==> config.mk <==
export PLATFORM = asap7
export DESIGN_NAME = delta_controller_input_loader
export DESIGN_NICKNAME = d
export VERILOG_FILES = /design/src/rtl/delta_controller_input_loader.sv
export SDC_FILE = /design/constraint.sdc
export NUM_CORES = 1
export LEC_CHECK = 0
export BUFFER_PORTS_ARGS = -buffer_cell BUFx2_ASAP7_75t_R
export CORE_AREA = 1 1 21.2 21.4
export CORNER = BC
export CTS_CLUSTER_DIAMETER = 5
export DETAILED_ROUTE_END_ITERATION = 12
export DIE_AREA = 0 0 22.2 22.4
export GPL_TIMING_DRIVEN = 0
export MAX_ROUTING_LAYER = M5
export PLACE_DENSITY = 0.71
export SLEW_MARGIN = 20
export SYNTH_ARGS = -nofsm -noshare
export SYNTH_HDL_FRONTEND = slang
export SYNTH_SLANG_ARGS = --single-unit
==> constraint.sdc <==
# times in ps, capacitances in fF
create_clock -name clock -period 250 [get_ports clock]
set_clock_uncertainty 5 [all_clocks]
set_input_delay 0 -clock clock [delete_from_list [all_inputs] [get_ports clock]]
set_output_delay 0 -clock clock [all_outputs]
set_load 5 [all_outputs]
==> src/rtl/delta_controller_input_loader.sv <==
// DRAM-to-Input-SRAM loader: fetches 32-bit words from DRAM, packs four into a 128-bit line
// and writes the lines to Input SRAM in channel/row/column order.
module delta_controller_input_loader #(
  parameter int unsigned MAX_INPUT_CHANNEL = 256,
  parameter int unsigned MAX_FEATURE_SIZE  = 256,
  parameter int unsigned ELEMS_PER_LINE    = 8,
  localparam int unsigned IcW = $clog2(MAX_INPUT_CHANNEL),
  localparam int unsigned SzW = $clog2(MAX_FEATURE_SIZE)
) (
  input  logic           clock,
  input  logic           reset,
  input  logic           start,
  input  logic [IcW-1:0] IC_Num,
  input  logic [SzW-1:0] IRC_Size,
  input  logic [31:0]    input_start_address,
  output logic           DRAM_Read,
  output logic [31:0]    DRAM_Address,
  input  logic [31:0]    DRAM_ReadData,
  input  logic           DRAM_ReadDone,
  output logic [127:0]   Input_SRAM_w_d,
  output logic [31:0]    Input_SRAM_w_addr,
  output logic           Input_SRAM_w_en,
  input  logic           Input_SRAM_w_done,
  output logic           finished
);

  typedef enum logic [2:0] {StIdle, StCheck, StRd, StWr, StFinish} state_e;

  state_e         state_q, state_d;
  logic [IcW-1:0] ic_r_q, ic_r_d;
  logic [SzW-1:0] irc_r_q, irc_r_d;
  logic [SzW-1:0] col_q, col_d;
  logic [SzW-1:0] row_q, row_d;
  logic [IcW-1:0] ch_q, ch_d;
  logic [1:0]     k_q, k_d;
  logic [31:0]    dram_addr_q, dram_addr_d;
  logic [31:0]    sram_addr_q, sram_addr_d;
  logic [127:0]   line_q, line_d;

  logic [SzW-1:0] col_inc, row_inc;
  assign col_inc = col_q + SzW'(8);
  assign row_inc = row_q + SzW'(1);

  always_ff @(posedge clock or negedge reset) begin
    if (!reset) begin
      state_q     <= StIdle;
      ic_r_q      <= '0;
      irc_r_q     <= '0;
      col_q       <= '0;
      row_q       <= '0;
      ch_q        <= '0;
      k_q         <= '0;
      dram_addr_q <= '0;
      sram_addr_q <= '0;
      line_q      <= '0;
    end else begin
      state_q     <= state_d;
      ic_r_q      <= ic_r_d;
      irc_r_q     <= irc_r_d;
      col_q       <= col_d;
      row_q       <= row_d;
      ch_q        <= ch_d;
      k_q         <= k_d;
      dram_addr_q <= dram_addr_d;
      sram_addr_q <= sram_addr_d;
      line_q      <= line_d;
    end
  end

  always_comb begin
    state_d         = state_q;
    ic_r_d          = ic_r_q;
    irc_r_d         = irc_r_q;
    col_d           = col_q;
    row_d           = row_q;
    ch_d            = ch_q;
    k_d             = k_q;
    dram_addr_d     = dram_addr_q;
    sram_addr_d     = sram_addr_q;
    line_d          = line_q;
    DRAM_Read       = 1'b0;
    Input_SRAM_w_en = 1'b0;
    finished        = 1'b0;

    unique case (state_q)
      StIdle: begin
        if (start) begin
          // Sizes are rounded down to whole 8-element groups.
          ic_r_d      = IC_Num & ~IcW'(7);
          irc_r_d     = IRC_Size & ~SzW'(7);
          dram_addr_d = input_start_address;
          sram_addr_d = '0;
          col_d       = '0;
          row_d       = '0;
          ch_d        = '0;
          state_d     = StCheck;
        end
      end
      StCheck: begin
        if (ic_r_q == '0 || irc_r_q == '0 || ch_q == ic_r_q) begin
          state_d = StFinish;
        end else begin
          k_d     = '0;
          state_d = StRd;
        end
      end
      StRd: begin
        DRAM_Read = 1'b1;
        if (DRAM_ReadDone) begin
          for (int i = 0; i < 4; i++) begin
            if (k_q == 2'(i)) line_d[32*i +: 32] = DRAM_ReadData;
          end
          dram_addr_d = dram_addr_q + 32'd4;
          if (k_q == 2'd3) state_d = StWr;
          else             k_d     = k_q + 2'd1;
        end
      end
      StWr: begin
        Input_SRAM_w_en = 1'b1;
        if (Input_SRAM_w_done) begin
          sram_addr_d = sram_addr_q + ELEMS_PER_LINE;
          if (col_inc == irc_r_q) begin
            col_d = '0;
            if (row_inc == irc_r_q) begin
              row_d = '0;
              ch_d  = ch_q + IcW'(1);
            end else begin
              row_d = row_inc;
            end
          end else begin
            col_d = col_inc;
          end
          state_d = StCheck;
        end
      end
      StFinish: begin
        finished = 1'b1;
        state_d  = StIdle;
      end
      default: state_d = StIdle;
    endcase
  end

  assign DRAM_Address      = dram_addr_q;
  assign Input_SRAM_w_addr = sram_addr_q;
  assign Input_SRAM_w_d    = line_q;

endmodule

# Yosys cells after proc, flatten, opt, wreduce, memory -nomap -nowiden
# Index checks and enable logic that the tools add are counted.
# totals
inputBits,85
reg_bits,231
wordCells,88
# op_classes
eq_ne,18
n_reduce_logical,20
muxes,31
add_sub_neg,6
# ops
operator,n
$mux W32,4
$pmux W32 S2,2
$mux W8,9
$pmux W8 S2,3
$add A32 B3 Y32 const B,1
$add A32 B4 Y32 const B,1
$eq A8 B8 Y1,3
$reduce_and A3 Y1,6
$add A8 B1 Y8 const B,2
$logic_not A8 Y1,2
$ne A2 B2 Y1 const B,8
$mux W3,5
$pmux W3 S4,1
$reduce_and A4 Y1,3
$add A8 B4 Y8 const B,1
$eq A3 B2 Y1 const B,2
$mux W2,3
$reduce_bool A2 Y1,3
$reduce_and A5 Y1,1
$eq A2 B2 Y1 const B,2
$pmux W2 S2,1
$eq A3 B1 Y1 const B,1
$eq A3 B3 Y1 const B,1
$logic_not A3 Y1,1
other kinds (6),9

# Longest topological paths before layout
# Gate-level depths: netlist of run 1.
# logic_depth
word_depth,6
ltp_mapped,10
ltp_nobuf,7

# Worst setup path before layout of run 1
# No wires, ideal clock.
# synth_timing
kind,register to register
start,"register dram_addr_q[6], in the netlist DRAM_Address[6]"
end,"register dram_addr_q[27], in the netlist DRAM_Address[27]"
n_path_buf,1
setup_slack_ps,-5.4
synth_period_minus_slack_ps,255.4
stages_incl_launch_ff,8
arrival_time_ps,235.7
path_cell_list,DFFASRHQNx1 OR5x1 OR5x2 OR2x6 BUFx12f OR4x1 NAND3x1 OA211x2
# synth_between
elab_chain_len,3
# synth_rtl
element,line,source
"start, declared",36,"logic [31:0] dram_addr_q, dram_addr_d;"
"start signal, assigned",64,dram_addr_q <= dram_addr_d;
$add A32 B3 Y32,113,dram_addr_d = dram_addr_q + 32'd4;
$mux W32,109,if (DRAM_ReadDone) begin
$pmux W32 S2,85,unique case (state_q)
# Every way passes these cells. The select of a mux whose other input is x is not followed.
# A chain may end at the register's enable or synchronous reset.

# Final worst setup path of run 1
# layout_timing
start,"register dram_addr_q[19], in the netlist DRAM_Address[19]"
end,"register dram_addr_q[31], in the netlist DRAM_Address[31]"
# The elaborated chain is that of the path after synthesis.

==> metrics.md, run 1 <==
| Metric | Value |
|---|---|
| Total Negative Setup Slacks | 0 ps |
| Max-slew violations | 0 |
| Startpoint Class | flop |
| Req. time, crit path | 301 ps |
| Area of the multi-input gates | 68.6 sq um |
| Clk slew on worst S/H paths | 12 ps |
| Crit path largest cell delay | 58 ps |
| IO Pins | 280 |
| Crit-path cells | OR2x2, OR3x1, OR4x2, OR4x2, AO21x1, AOI22x1 |
| Ys flop type | DFFASRHQNx1 |
| Post-Syn Area | 168 sq um |
| P&R area growth vs syn | 49.1% |
| Placed cell area | 203 sq um |
| Cells on Worst Hold Path | 8 |
| Finished Cell Area | approximately 250 sq um |
| Routed Antenna Nets | 0 |
| Largest net degree at the start of global routing | 86 |
| Die Ht | 22.4 microns |
| Peak supply drop | 13.3 mV |
| Reg-to-reg startpoint | DRAM_Address[19]$_DFFE_PN0P_ |
| Finished Core Util | 61.5% |
| # port buffers | 270 |
| Initial Utilization | 41.3% |
| Setup violations, final | 0 |
| Worst Hold Class | in2reg |
| Gate Count Post-Synth | 1197 |
| DRT iter0 DRCs | 347 |
| Yosys warns | 1 |
| Final period utilization | between 90% and 100% |
| Post-Syn Area per Cell | 0.141 sq um |
| R2R depth | 6 |
| Core Box Area | 408 sq um |
| Seq/Total Area, Yosys | 50.7% |
| Fin. Hold Viols | 0 |
| Tot GR Track Use | 15.0% |
| Hold wc startpoint | input_start_address[0] |
| Share of cells above drive strength 1 | 45.2% |
| R2R setup slack | 3 ps |
| Clk buf depth | 3 |
| Leak | between 100 and 150 nW |
| Final WS setup | 3.00 ps |
| HPWL after DPL | 3.08 mm |
| Crit. Startpoint | DRAM_Address[19]$_DFFE_PN0P_ |
| Clock sink count | 225 |
| Die X | 22.2 microns |
| Full die area | 497 sq um |
| Routed WL | roughly 5 mm |
| Crit-path max FO | 8 |
| Crit. End Element | flop |
| ANT cells | 0 |
| Crit path DAT | ~300 ps |
| DRC Markers | 0 |
| TritonCTS Buffers | 37 |
| Root Driver | BUFx4 |
| Asr flop ratio synth | 100% |
| Synth unique cells | 45 |
| CTS tree | built |
| Reg area | around 85 sq um |
| Worst-Margin Slew | ~180 ps |
| Fill count | 1804 |
| Max Clk Rate | just over 4000 MHz |
| DRT Pass-1 Iters | 5 |
| Hold Path Sink | DRAM_Address[0]$_DFFE_PN0P_ |
| DR WL/cell | 2.09 microns |
| Worst slack, placed | -25.6 ps |
| H-tree depth | 2 |
| Crit path kind | reg2reg |
| GP Congestion | 0.593 |
| Worst r2r dst | DRAM_Address[31]$_DFFE_PN0P_ |
| Final net count | 2299 |
| Most used cell along the critical path | OR4x2 |
| Synthesized flop and latch total | 225 |
| Vias in the first global route | 14100 |
| Pwr per Cell Area | 35300 nW/um^2 |
| Gr ovfl total | 0 |
| Max_slew headroom | between 40% and 50% |
| Num rows | 75 |
| Routed via count | 15600 |
| Via/cell ratio | approximately 6.5 |
| Crit path time final | 247 ps |
| Global-route wire length before repair | 7.44 mm |
| Skew-Pair Late Insertion Delay | 73 ps |
| Power Total | 8.85 mW |
| Crit path max-delay cell type | DFFASRHQNx1 |
| Max_cap viols | 0 |
| RSZ-0062 raised after global routing | yes |
| Status | complete, no violations |
kinds of logic after synthesis:
family                 after synthesis  synth area share, %
AND/OR/NAND/NOR                    354                 19.3
AO/OA/AOI/OAI                      299                 18.3
buffers and inverters              288                 8.86
flip-flops                         225                 50.7
XOR/XNOR                            29                 2.79
other                                2               0.0520
placed cells by master (no fill, tap or decap), drive strengths merged:
| cell type | synthesis | final |
|---|---|---|
| NOR3 | 1 | 1 |
| AO21 | 182 | 182 |
| OR5 | 11 | 11 |
| AND5 | 3 | 3 |
| DFFASRHQN | 225 | 225 |
| TIELO | 1 | 3 |
| OA211 | 10 | 10 |
| AOI211 | 1 | 1 |
| TIEHI | 1 | 225 |
| OR4 | 32 | 32 |
| AND2 | 19 | 19 |
| NAND3 | 1 | 1 |
| XNOR2 | 24 | 24 |
| OR3 | 41 | 41 |
| OAI22 | 13 | 13 |
| CKINVDC | 0 | 2 |
| AOI22 | 14 | 14 |
| OA21 | 22 | 22 |
| AND3 | 43 | 43 |
| AO221 | 7 | 7 |
| NAND2 | 22 | 22 |
| OR2 | 26 | 26 |
| AO22 | 3 | 3 |
| NOR2 | 147 | 147 |
| AO31 | 2 | 2 |
| AND4 | 8 | 8 |
| BUF | 66 | 871 |
| XOR2 | 5 | 5 |
| INV | 222 | 235 |
| OA22 | 3 | 3 |
| OA33 | 2 | 2 |
| OA31 | 1 | 1 |
| AOI21 | 14 | 14 |
| OAI21 | 24 | 24 |
| AO32 | 1 | 1 |
worst max-delay path: cells and delay by family (launching register included):
family | cells | cell delay [ps]
AND/OR/NAND/NOR | 4 | 135
flip-flops | 1 | 58
AO/OA/AOI/OAI | 2 | 29
per-layer routing:
metal	vias up	routed length, microns	GRT usage, %
M1	5705	-	-
M2	8370	1660	25.7
M3	1357	2530	24.1
M4	181	647	3.62
M5	0	177	2.73
M6	0	0	-
M7	-	0	-
worst max-delay path by stage:
| stage | slack, ps | to | cells after the start |
|---|---|---|---|
| floorplan | 0.4 | Input_SRAM_w_addr[31]$_DFFE_PN0P_ | 7 |
| global placement | -57 | DRAM_Address[8]$_DFFE_PN0P_ | 1 |
| detailed placement | -26 | Input_SRAM_w_d[100]$_DFFE_PN0P_ | 9 |
| CTS | 0.2 | Input_SRAM_w_addr[25]$_DFFE_PN0P_ | 7 |
| global route | -2 | DRAM_Address[10]$_DFFE_PN0P_ | 9 |
| finish | 3 | DRAM_Address[31]$_DFFE_PN0P_ | 6 |
sequential cells by signal, indices dropped and copies added (netlist names), 3 cells and up:
register / count
Input_SRAM_w_d: 128
DRAM_Address: 32
Input_SRAM_w_addr: 29
ch_q: 8
row_q: 8
col_q: 5
ic_r_q: 5
irc_r_q: 5
state_q: 3
repair_timing:
action                     4_1_cts  5_1_grt
setup endpoints to repair      158       78
pin swaps                        9        5
hold buffers                   387       63
setup buffers                   15       15
hold endpoints to repair       355       28
synthesized netlist by cell type (19+ instances only):
cell type    instances  area share [%]
NOR2x1             147             7.6
AND2x2              19            0.99
XNOR2x2             21             2.0
OR3x1               37             1.9
OA21x2              22             1.3
NAND2x1             22             1.1
OR2x2               22             1.1
AND3x1              42             2.2
DFFASRHQNx1        225              51
OR4x1               27             1.6
OAI21x1             24             1.7
INVx1              221             5.7
AO21x1             182             9.5
BUFx2               52             2.3
report_power, final:
| group | leakage [nW] | switching (mW) | total [mW] | internal [mW] |
|---|---|---|---|---|
| Clock | 8.65 | 0.607 | 1.55 | 0.943 |
| Sequential | 25.8 | 0.516 | 2.65 | 2.14 |
| Combinational | 94.0 | 2.61 | 4.65 | 2.04 |
| Total | 128 | 3.74 | 8.85 | 5.12 |
layout make-up:
class / count / area share, %
Buffer: 65 / 2.45
Multi-Input combinational cell: 682 / 27.3
Clock buffer: 53 / 3.52
Tap cell: 150 / 1.74
Inverter: 222 / 3.89
Sequential cell: 225 / 34.0
Timing Repair Buffer: 753 / 22.4
Tie cell: 228 / 3.97
Clock inverter: 15 / 0.686
metrics by stage:
step | instances | hold WS [ps]
after floorplan | 1423 | -21.9
after global placement | 1843 | 10.0
after detailed placement | 1846 | 5.72
after CTS | 2315 | -31.8
after global routing | 2393 | 0.210
final | 2393 | 5.40
No activity file was read; power rests on OpenSTA's default activity.
==> run 2: changes to the inputs <==
CORE_AREA = 1 1 15.3 29.7   (was 1 1 21.2 21.4)
DIE_AREA = 0 0 16.3 30.7   (was 0 0 22.2 22.4)
PLACE_DENSITY = 0.67   (was 0.71)
==> metrics.md, run 2 (synthesis results as in run 1) <==
| Metric | Value |
|---|---|
| Status | complete, but fails checks |
| Failing checks | negative setup slack |
| Die Ht | 30.7 microns (+37%) |
| GP Congestion | 0.633 (+6.7%) |
| Die X | 16.3 microns (-27%) |
| Global-route wire length before repair | 7.14 mm (-4.1%) |
| Largest net degree at the start of global routing | 74 (-14%) |
| DRT Pass-1 Iters | 4 (-1) |
| Area of the multi-input gates | 68.5 sq um (-0.17%) |
| Num rows | 106 (+41%) |
| Max_cap viols | 0 (unchanged) |
| DRC Markers | 0 (unchanged) |
| HPWL after DPL | 3.04 mm (-1.4%) |
| Core Box Area | 408 sq um (about the same) |
| Fill count | 2017 (+12%) |
| Req. time, crit path | 300 ps (about the same) |
| Via/cell ratio | 6.25 (-4.2%) |
| Clk buf depth | 3 (unchanged) |
| Final period utilization | 103% (+4.7 points) |
| IO Pins | 280 (unchanged) |
| Crit. End Element | flop |
| DRT iter0 DRCs | 218 (-37%) |
| Hold Slack | 2.26 ps (-3.14 ps) |
| Crit path time final | 259 ps (+11.6 ps) |
| Routed via count | 15100 (-3.2%) |
| Max Clk Rate | 3870 MHz (-4.5%) |
| Gr ovfl total | 0 (unchanged) |
| Finished Cell Area | 254 sq um (+1.1%) |
| Placed cell area | 205 sq um (+0.89%) |
| # port buffers | 270 (unchanged) |
| RSZ-0062 raised after global routing | yes |
| P&R area growth vs syn | 50.7% |
| M4 wire len | 556 microns (-14%) |
| Vias in the first global route | 13900 (-1.0%) |
| Worst-Margin Slew | 203 ps (+19.8 ps) |
| Fin. Hold Viols | 0 (unchanged) |
| Total Negative Setup Slacks | -54.3 ps (-54.3 ps) |
| Commonest non-fill, non-tap cell in the layout | BUFx2 |
| DR WL/cell | 1.96 microns (-6.3%) |
| ANT cells | 0 (unchanged) |
| Crit path largest cell delay | 56 ps (-2 ps) |
| Final net count | 2274 (-1.1%) |
| Peak supply drop | 12.9 mV (-3.1%) |
| Full die area | 500 sq um (+0.63%) |
| Crit-path cells | OR5x1, OR5x2, OR2x6, BUFx12f, OR4x2, AOI21x1, OA21x2 |
| Skew-Pair Late Insertion Delay | 71 ps (-2 ps) |
| H-tree depth | 1 (-1) |
| Routed Antenna Nets | 0 (unchanged) |
| Max FFs per register | 128 (unchanged) |
| WL M3 | 2.31 mm (-8.6%) |
| Worst Hold Class | in2reg |
| Final WS setup | -8.62 ps (-11.6 ps) |
| Max_slew headroom | 36.7% (-6.2 points) |
| Setup violations, final | 12 (+12) |
| Max-slew violations | 0 (unchanged) |
| Clock sink count | 225 (unchanged) |
| Routed WL | 4.75 mm (-5.3%) |
| CTS tree | built |
| Startpoint Class | flop |
| Reg area | 85.3 sq um (unchanged) |
| Tot GR Track Use | 14.2% (-0.75 points) |
| Highest-count cells in the layout ignoring fill and taps | BUFx2 (738), DFFASRHQNx1 (225), TIEHIx1 (225) |
| Clk slew on worst S/H paths | 12 ps (about the same) |
| Crit path max-delay cell type | DFFASRHQNx1 |
| Leak | 132 nW (+2.5%) |
| Crit path DAT | 309 ps (+11 ps) |
| Share of cells above drive strength 1 | 44.4% (-0.85 points) |
| M2 WL | 1.73 mm (+4.2%) |
| Crit path kind | reg2reg |
| Pwr per Cell Area | 35100 nW/um^2 (-0.61%) |
| Root Driver | BUFx8 |
| Initial Utilization | 41.3% (about the same) |
| Crit-path max FO | 8 (unchanged) |
| TritonCTS Buffers | 25 (-32%) |
## run 2: final timing paths
| check | startpoint | to | slack [ps] | depth (start not counted) |
|---|---|---|---|---|
| worst max-delay path | DRAM_Address[2]$_DFFE_PN0P_ | DRAM_Address[29]$_DFFE_PN0P_ | -9 | 7 |
| worst min-delay path | DRAM_ReadData[0] | Input_SRAM_w_d[32]$_DFFE_PN0P_ | 2 | 7 |
| worst max register to register | DRAM_Address[2]$_DFFE_PN0P_ | DRAM_Address[29]$_DFFE_PN0P_ | -9 | 7 |
| worst min register to register | DRAM_Address[31]$_DFFE_PN0P_ | DRAM_Address[31]$_DFFE_PN0P_ | 38 | 1 |
| max in group asynchronous | reset | Input_SRAM_w_d[18]$_DFFE_PN0P_ | 76 | 8 |
| min in group asynchronous | reset | DRAM_Address[1]$_DFFE_PN0P_ | 6 | 6 |
## run 2: power breakdown
group	internal, mW	total (mW)	leakage (nW)	switching (mW)
Combinational	2.01	4.55	96.0	2.55
Clock	1.01	1.69	9.90	0.682
Sequential	2.14	2.65	25.8	0.513
Total	5.15	8.89	132	3.74
## run 2: metrics by stage
step                      power [mW]  worst slack (ps)  std cells  util (%)
after floorplan                 5.76             0.387       1423         -
after global placement          6.77             -59.7       1905      50.0
after detailed placement        6.78             -27.4       1908      50.3
after CTS                       8.79             -7.14       2366      60.9
after global routing            9.15             -14.2       2419      62.2
final                           8.89             -8.62       2419      62.2
## run 2: layer usage
layer	share of wire, %	global-route usage, %
M7	0	-
M6	0	-
M5	3.2	2.35
M4	12	3.08
M3	49	22.0
M2	36	26.1
## run 2: final cells by class
class,count,area share [%]
sequential,225,33.6
clock buffer,29,3.33
tie,228,3.93
buffer,66,2.99
tap,212,2.44
timing repair buffer,739,21.8
multi-input combinational,682,27.0
inverter,222,3.84
clock inverter,16,1.07
## run 2: critical path: cells and delay by family, from the launching register on
family,cells,cell delay [ps]
AND/OR/NAND/NOR,4,139
flip-flops,1,56
AO/OA/AOI/OAI,2,27
buffers and inverters,1,14
## run 2: timing repair
item	4_1_cts	5_1_grt
endpoints found under the setup margin	150	125
resized for setup	56	30
gates cloned	0	1
hold buffers	395	42
setup buffers	18	10
pin swaps	9	18
endpoints found under the hold margin	427	22
==> run 3: changes to the inputs <==
--- a/config.mk
+++ b/config.mk
@@ -8,2 +8,3 @@
 export BUFFER_PORTS_ARGS = -buffer_cell BUFx2_ASAP7_75t_R
+export CAP_MARGIN = 15
 export CORE_AREA = 1 1 15.3 29.7
--- a/constraint.sdc
+++ b/constraint.sdc
@@ -5,2 +5,2 @@
 set_output_delay 0 -clock clock [all_outputs]
-set_load 5 [all_outputs]
+set_load 0.5 [all_outputs]
==> metrics.md, run 3 (synthesis results as in run 1) <==
| Metric | Value |
|---|---|
| Vias in the first global route | 14000 (+0.036%) |
| Clk slew on worst S/H paths | 10 ps (about the same) |
| Crit. End Element | flop |
| Failing checks | negative setup slack |
| IO Pins | 280 (unchanged) |
| Largest net degree at the start of global routing | 74 (unchanged) |
| Cells on Worst Hold Path | 7 (unchanged) |
| Total Negative Setup Slacks | -55.2 ps (-0.862 ps) |
| Final WS setup | -9.29 ps (-0.669 ps) |
| R2R depth | 7 (unchanged) |
| Req. time, crit path | 300 ps (about the same) |
| Setup violations, final | 12 (unchanged) |
| Crit-path max FO | 8 (unchanged) |
| Clock sink count | 225 (unchanged) |
| HPWL after DPL | 3.04 mm (unchanged) |
| Share of cells above drive strength 1 | 44.3% (about the same) |
| Hold Slack | 2.68 ps (+0.418 ps) |
| DRT Pass-1 Iters | 4 (unchanged) |
| Startpoint Class | flop |
| Max_cap viols | 0 (unchanged) |
| Crit path time final | 259 ps (+0.669 ps) |
| # port buffers | 270 (unchanged) |
| Finished Cell Area | 253 sq um (-0.34%) |
| Root Driver | BUFx8 |
| Leak | 130 nW (-1.1%) |
| Die Ht | 30.7 microns (unchanged) |
| Routed via count | 15100 (+0.053%) |
| ANT cells | 0 (unchanged) |
| Max Clk Rate | 3860 MHz (-0.26%) |
| RSZ-0062 raised after global routing | yes |
| Commonest non-fill, non-tap cell in the layout | BUFx2 |
| DRC Markers | 0 (unchanged) |
| TritonCTS Buffers | 25 (unchanged) |
| Gr ovfl total | 0 (unchanged) |
| M4 wire len | 549 microns (-1.3%) |
| Fill count | 2012 (-0.25%) |
| Power Total | 7.97 mW (-10%) |
| P&R area growth vs syn | 50.2% |
| Pwr per Cell Area | 31500 nW/um^2 (-10%) |
| Status | complete, but fails checks |
| Max FFs per register | 128 (unchanged) |
| Fin. Hold Viols | 0 (unchanged) |
| Peak supply drop | 10.7 mV (-17%) |
| Clk buf depth | 3 (unchanged) |
| Final period utilization | 104% (+0.27 points) |
| Die X | 16.3 microns (unchanged) |
| DRT iter0 DRCs | 233 (+6.9%) |
| Max_slew headroom | 31.6% (-5.1 points) |
| H-tree depth | 1 (unchanged) |
| M2 WL | 1.73 mm (+0.23%) |
| GP Congestion | 0.633 (unchanged) |
| Worst slack, placed | -27.4 ps (unchanged) |
| Num rows | 106 (unchanged) |
| Crit path DAT | 309 ps (about the same) |
| Highest-count cells in the layout ignoring fill and taps | BUFx2 (740), DFFASRHQNx1 (225), TIEHIx1 (225) |
| Max-slew violations | 0 (unchanged) |
| Skew-Pair Late Insertion Delay | 71 ps (about the same) |
| Initial Utilization | 41.3% (unchanged) |
| CTS tree | built |
| Worst Hold Class | in2reg |
| Core Box Area | 408 sq um (unchanged) |
| Final net count | 2273 (-0.044%) |
| Routed WL | 4.73 mm (-0.44%) |
| WL M3 | 2.29 mm (-0.78%) |
| Global-route wire length before repair | 7.16 mm (+0.24%) |
| Crit path kind | reg2reg |
| Worst-Margin Slew | 219 ps (+16.2 ps) |
| Placed cell area | 205 sq um (unchanged) |
| DR WL/cell | 1.95 microns (-0.40%) |
| Tot GR Track Use | 14.3% (+0.033 points) |
| Via/cell ratio | 6.25 (about the same) |
| Routed Antenna Nets | 0 (unchanged) |
| Full die area | 500 sq um (unchanged) |
## run 3: cell types whose count changed in the layout (fill, tap and decap cells not counted)
cell,before,now
BUFx2,738,740
BUFx12f,7,2
BUFx4f,4,9
BUFx5,2,1
AND2x4,0,1
BUFx6f,20,19
BUFx3,31,30
AND2x2,19,18
## run 3: through the flow
step,utilization (%),instances
after floorplan,-,1423
after global placement,50.0,1905
after detailed placement,50.3,1908
after CTS,60.9,2366
after global routing,62.0,2418
final,62.0,2418
## run 3: area by class of cell
class	count	area, sq um	area share (%)
plain buffers	66	6.79	2.69
clock buffers	29	8.46	3.34
clock inverters	16	2.73	1.08
inverters	222	9.74	3.85
multi-input cells	682	68.5	27.1
flip-flops and latches	225	85.3	33.7
well taps	212	6.18	2.44
tie cells	228	9.97	3.94
repair buffers	738	55.2	21.8
## run 3: worst paths after layout
check | from | end | slack [ps]
max in group asynchronous | reset | Input_SRAM_w_d[18]$_DFFE_PN0P_ | 70
min in group asynchronous | reset | DRAM_Address[1]$_DFFE_PN0P_ | 6
worst min-delay path | input_start_address[4] | DRAM_Address[4]$_DFFE_PN0P_ | 3
worst min register to register | DRAM_Address[31]$_DFFE_PN0P_ | DRAM_Address[31]$_DFFE_PN0P_ | 37
worst max-delay path | DRAM_Address[2]$_DFFE_PN0P_ | DRAM_Address[29]$_DFFE_PN0P_ | -9
worst max register to register | DRAM_Address[2]$_DFFE_PN0P_ | DRAM_Address[29]$_DFFE_PN0P_ | -9
## run 3: power by group
part / leakage, nW / internal, mW / switching, mW
clock network: 9.90 / 1.01 / 0.681
logic: 94.6 / 1.95 / 1.67
registers: 25.8 / 2.14 / 0.512
total: 130 / 5.10 / 2.87
## run 3: worst max-delay path: stages, from the launching register on
cell and delay [ps]:
DFFASRHQNx1 56, OR5x1 41, OR5x2 44, OR2x6 24, BUFx12f 14, OR4x2 30
AOI21x1 10, OA21x2 18
## run 3: repair_timing
item                       4_1_cts  5_1_grt
hold endpoints to repair       427       22
setup endpoints to repair      150      155
pin swaps                        9       18
setup buffers                   18       10
gates resized for setup         54       16
hold buffers                   395       42
## run 3: layer usage
metal / up-vias / share of wire (%) / GRT usage [%]
M3: 1118 / 49 / 22.0
M7: - / 0 / -
M4: 163 / 12 / 3.04
M5: 0 / 3.2 / 2.34
M2: 8200 / 37 / 26.3
M1: 5641 / - / -
M6: 0 / 0 / -
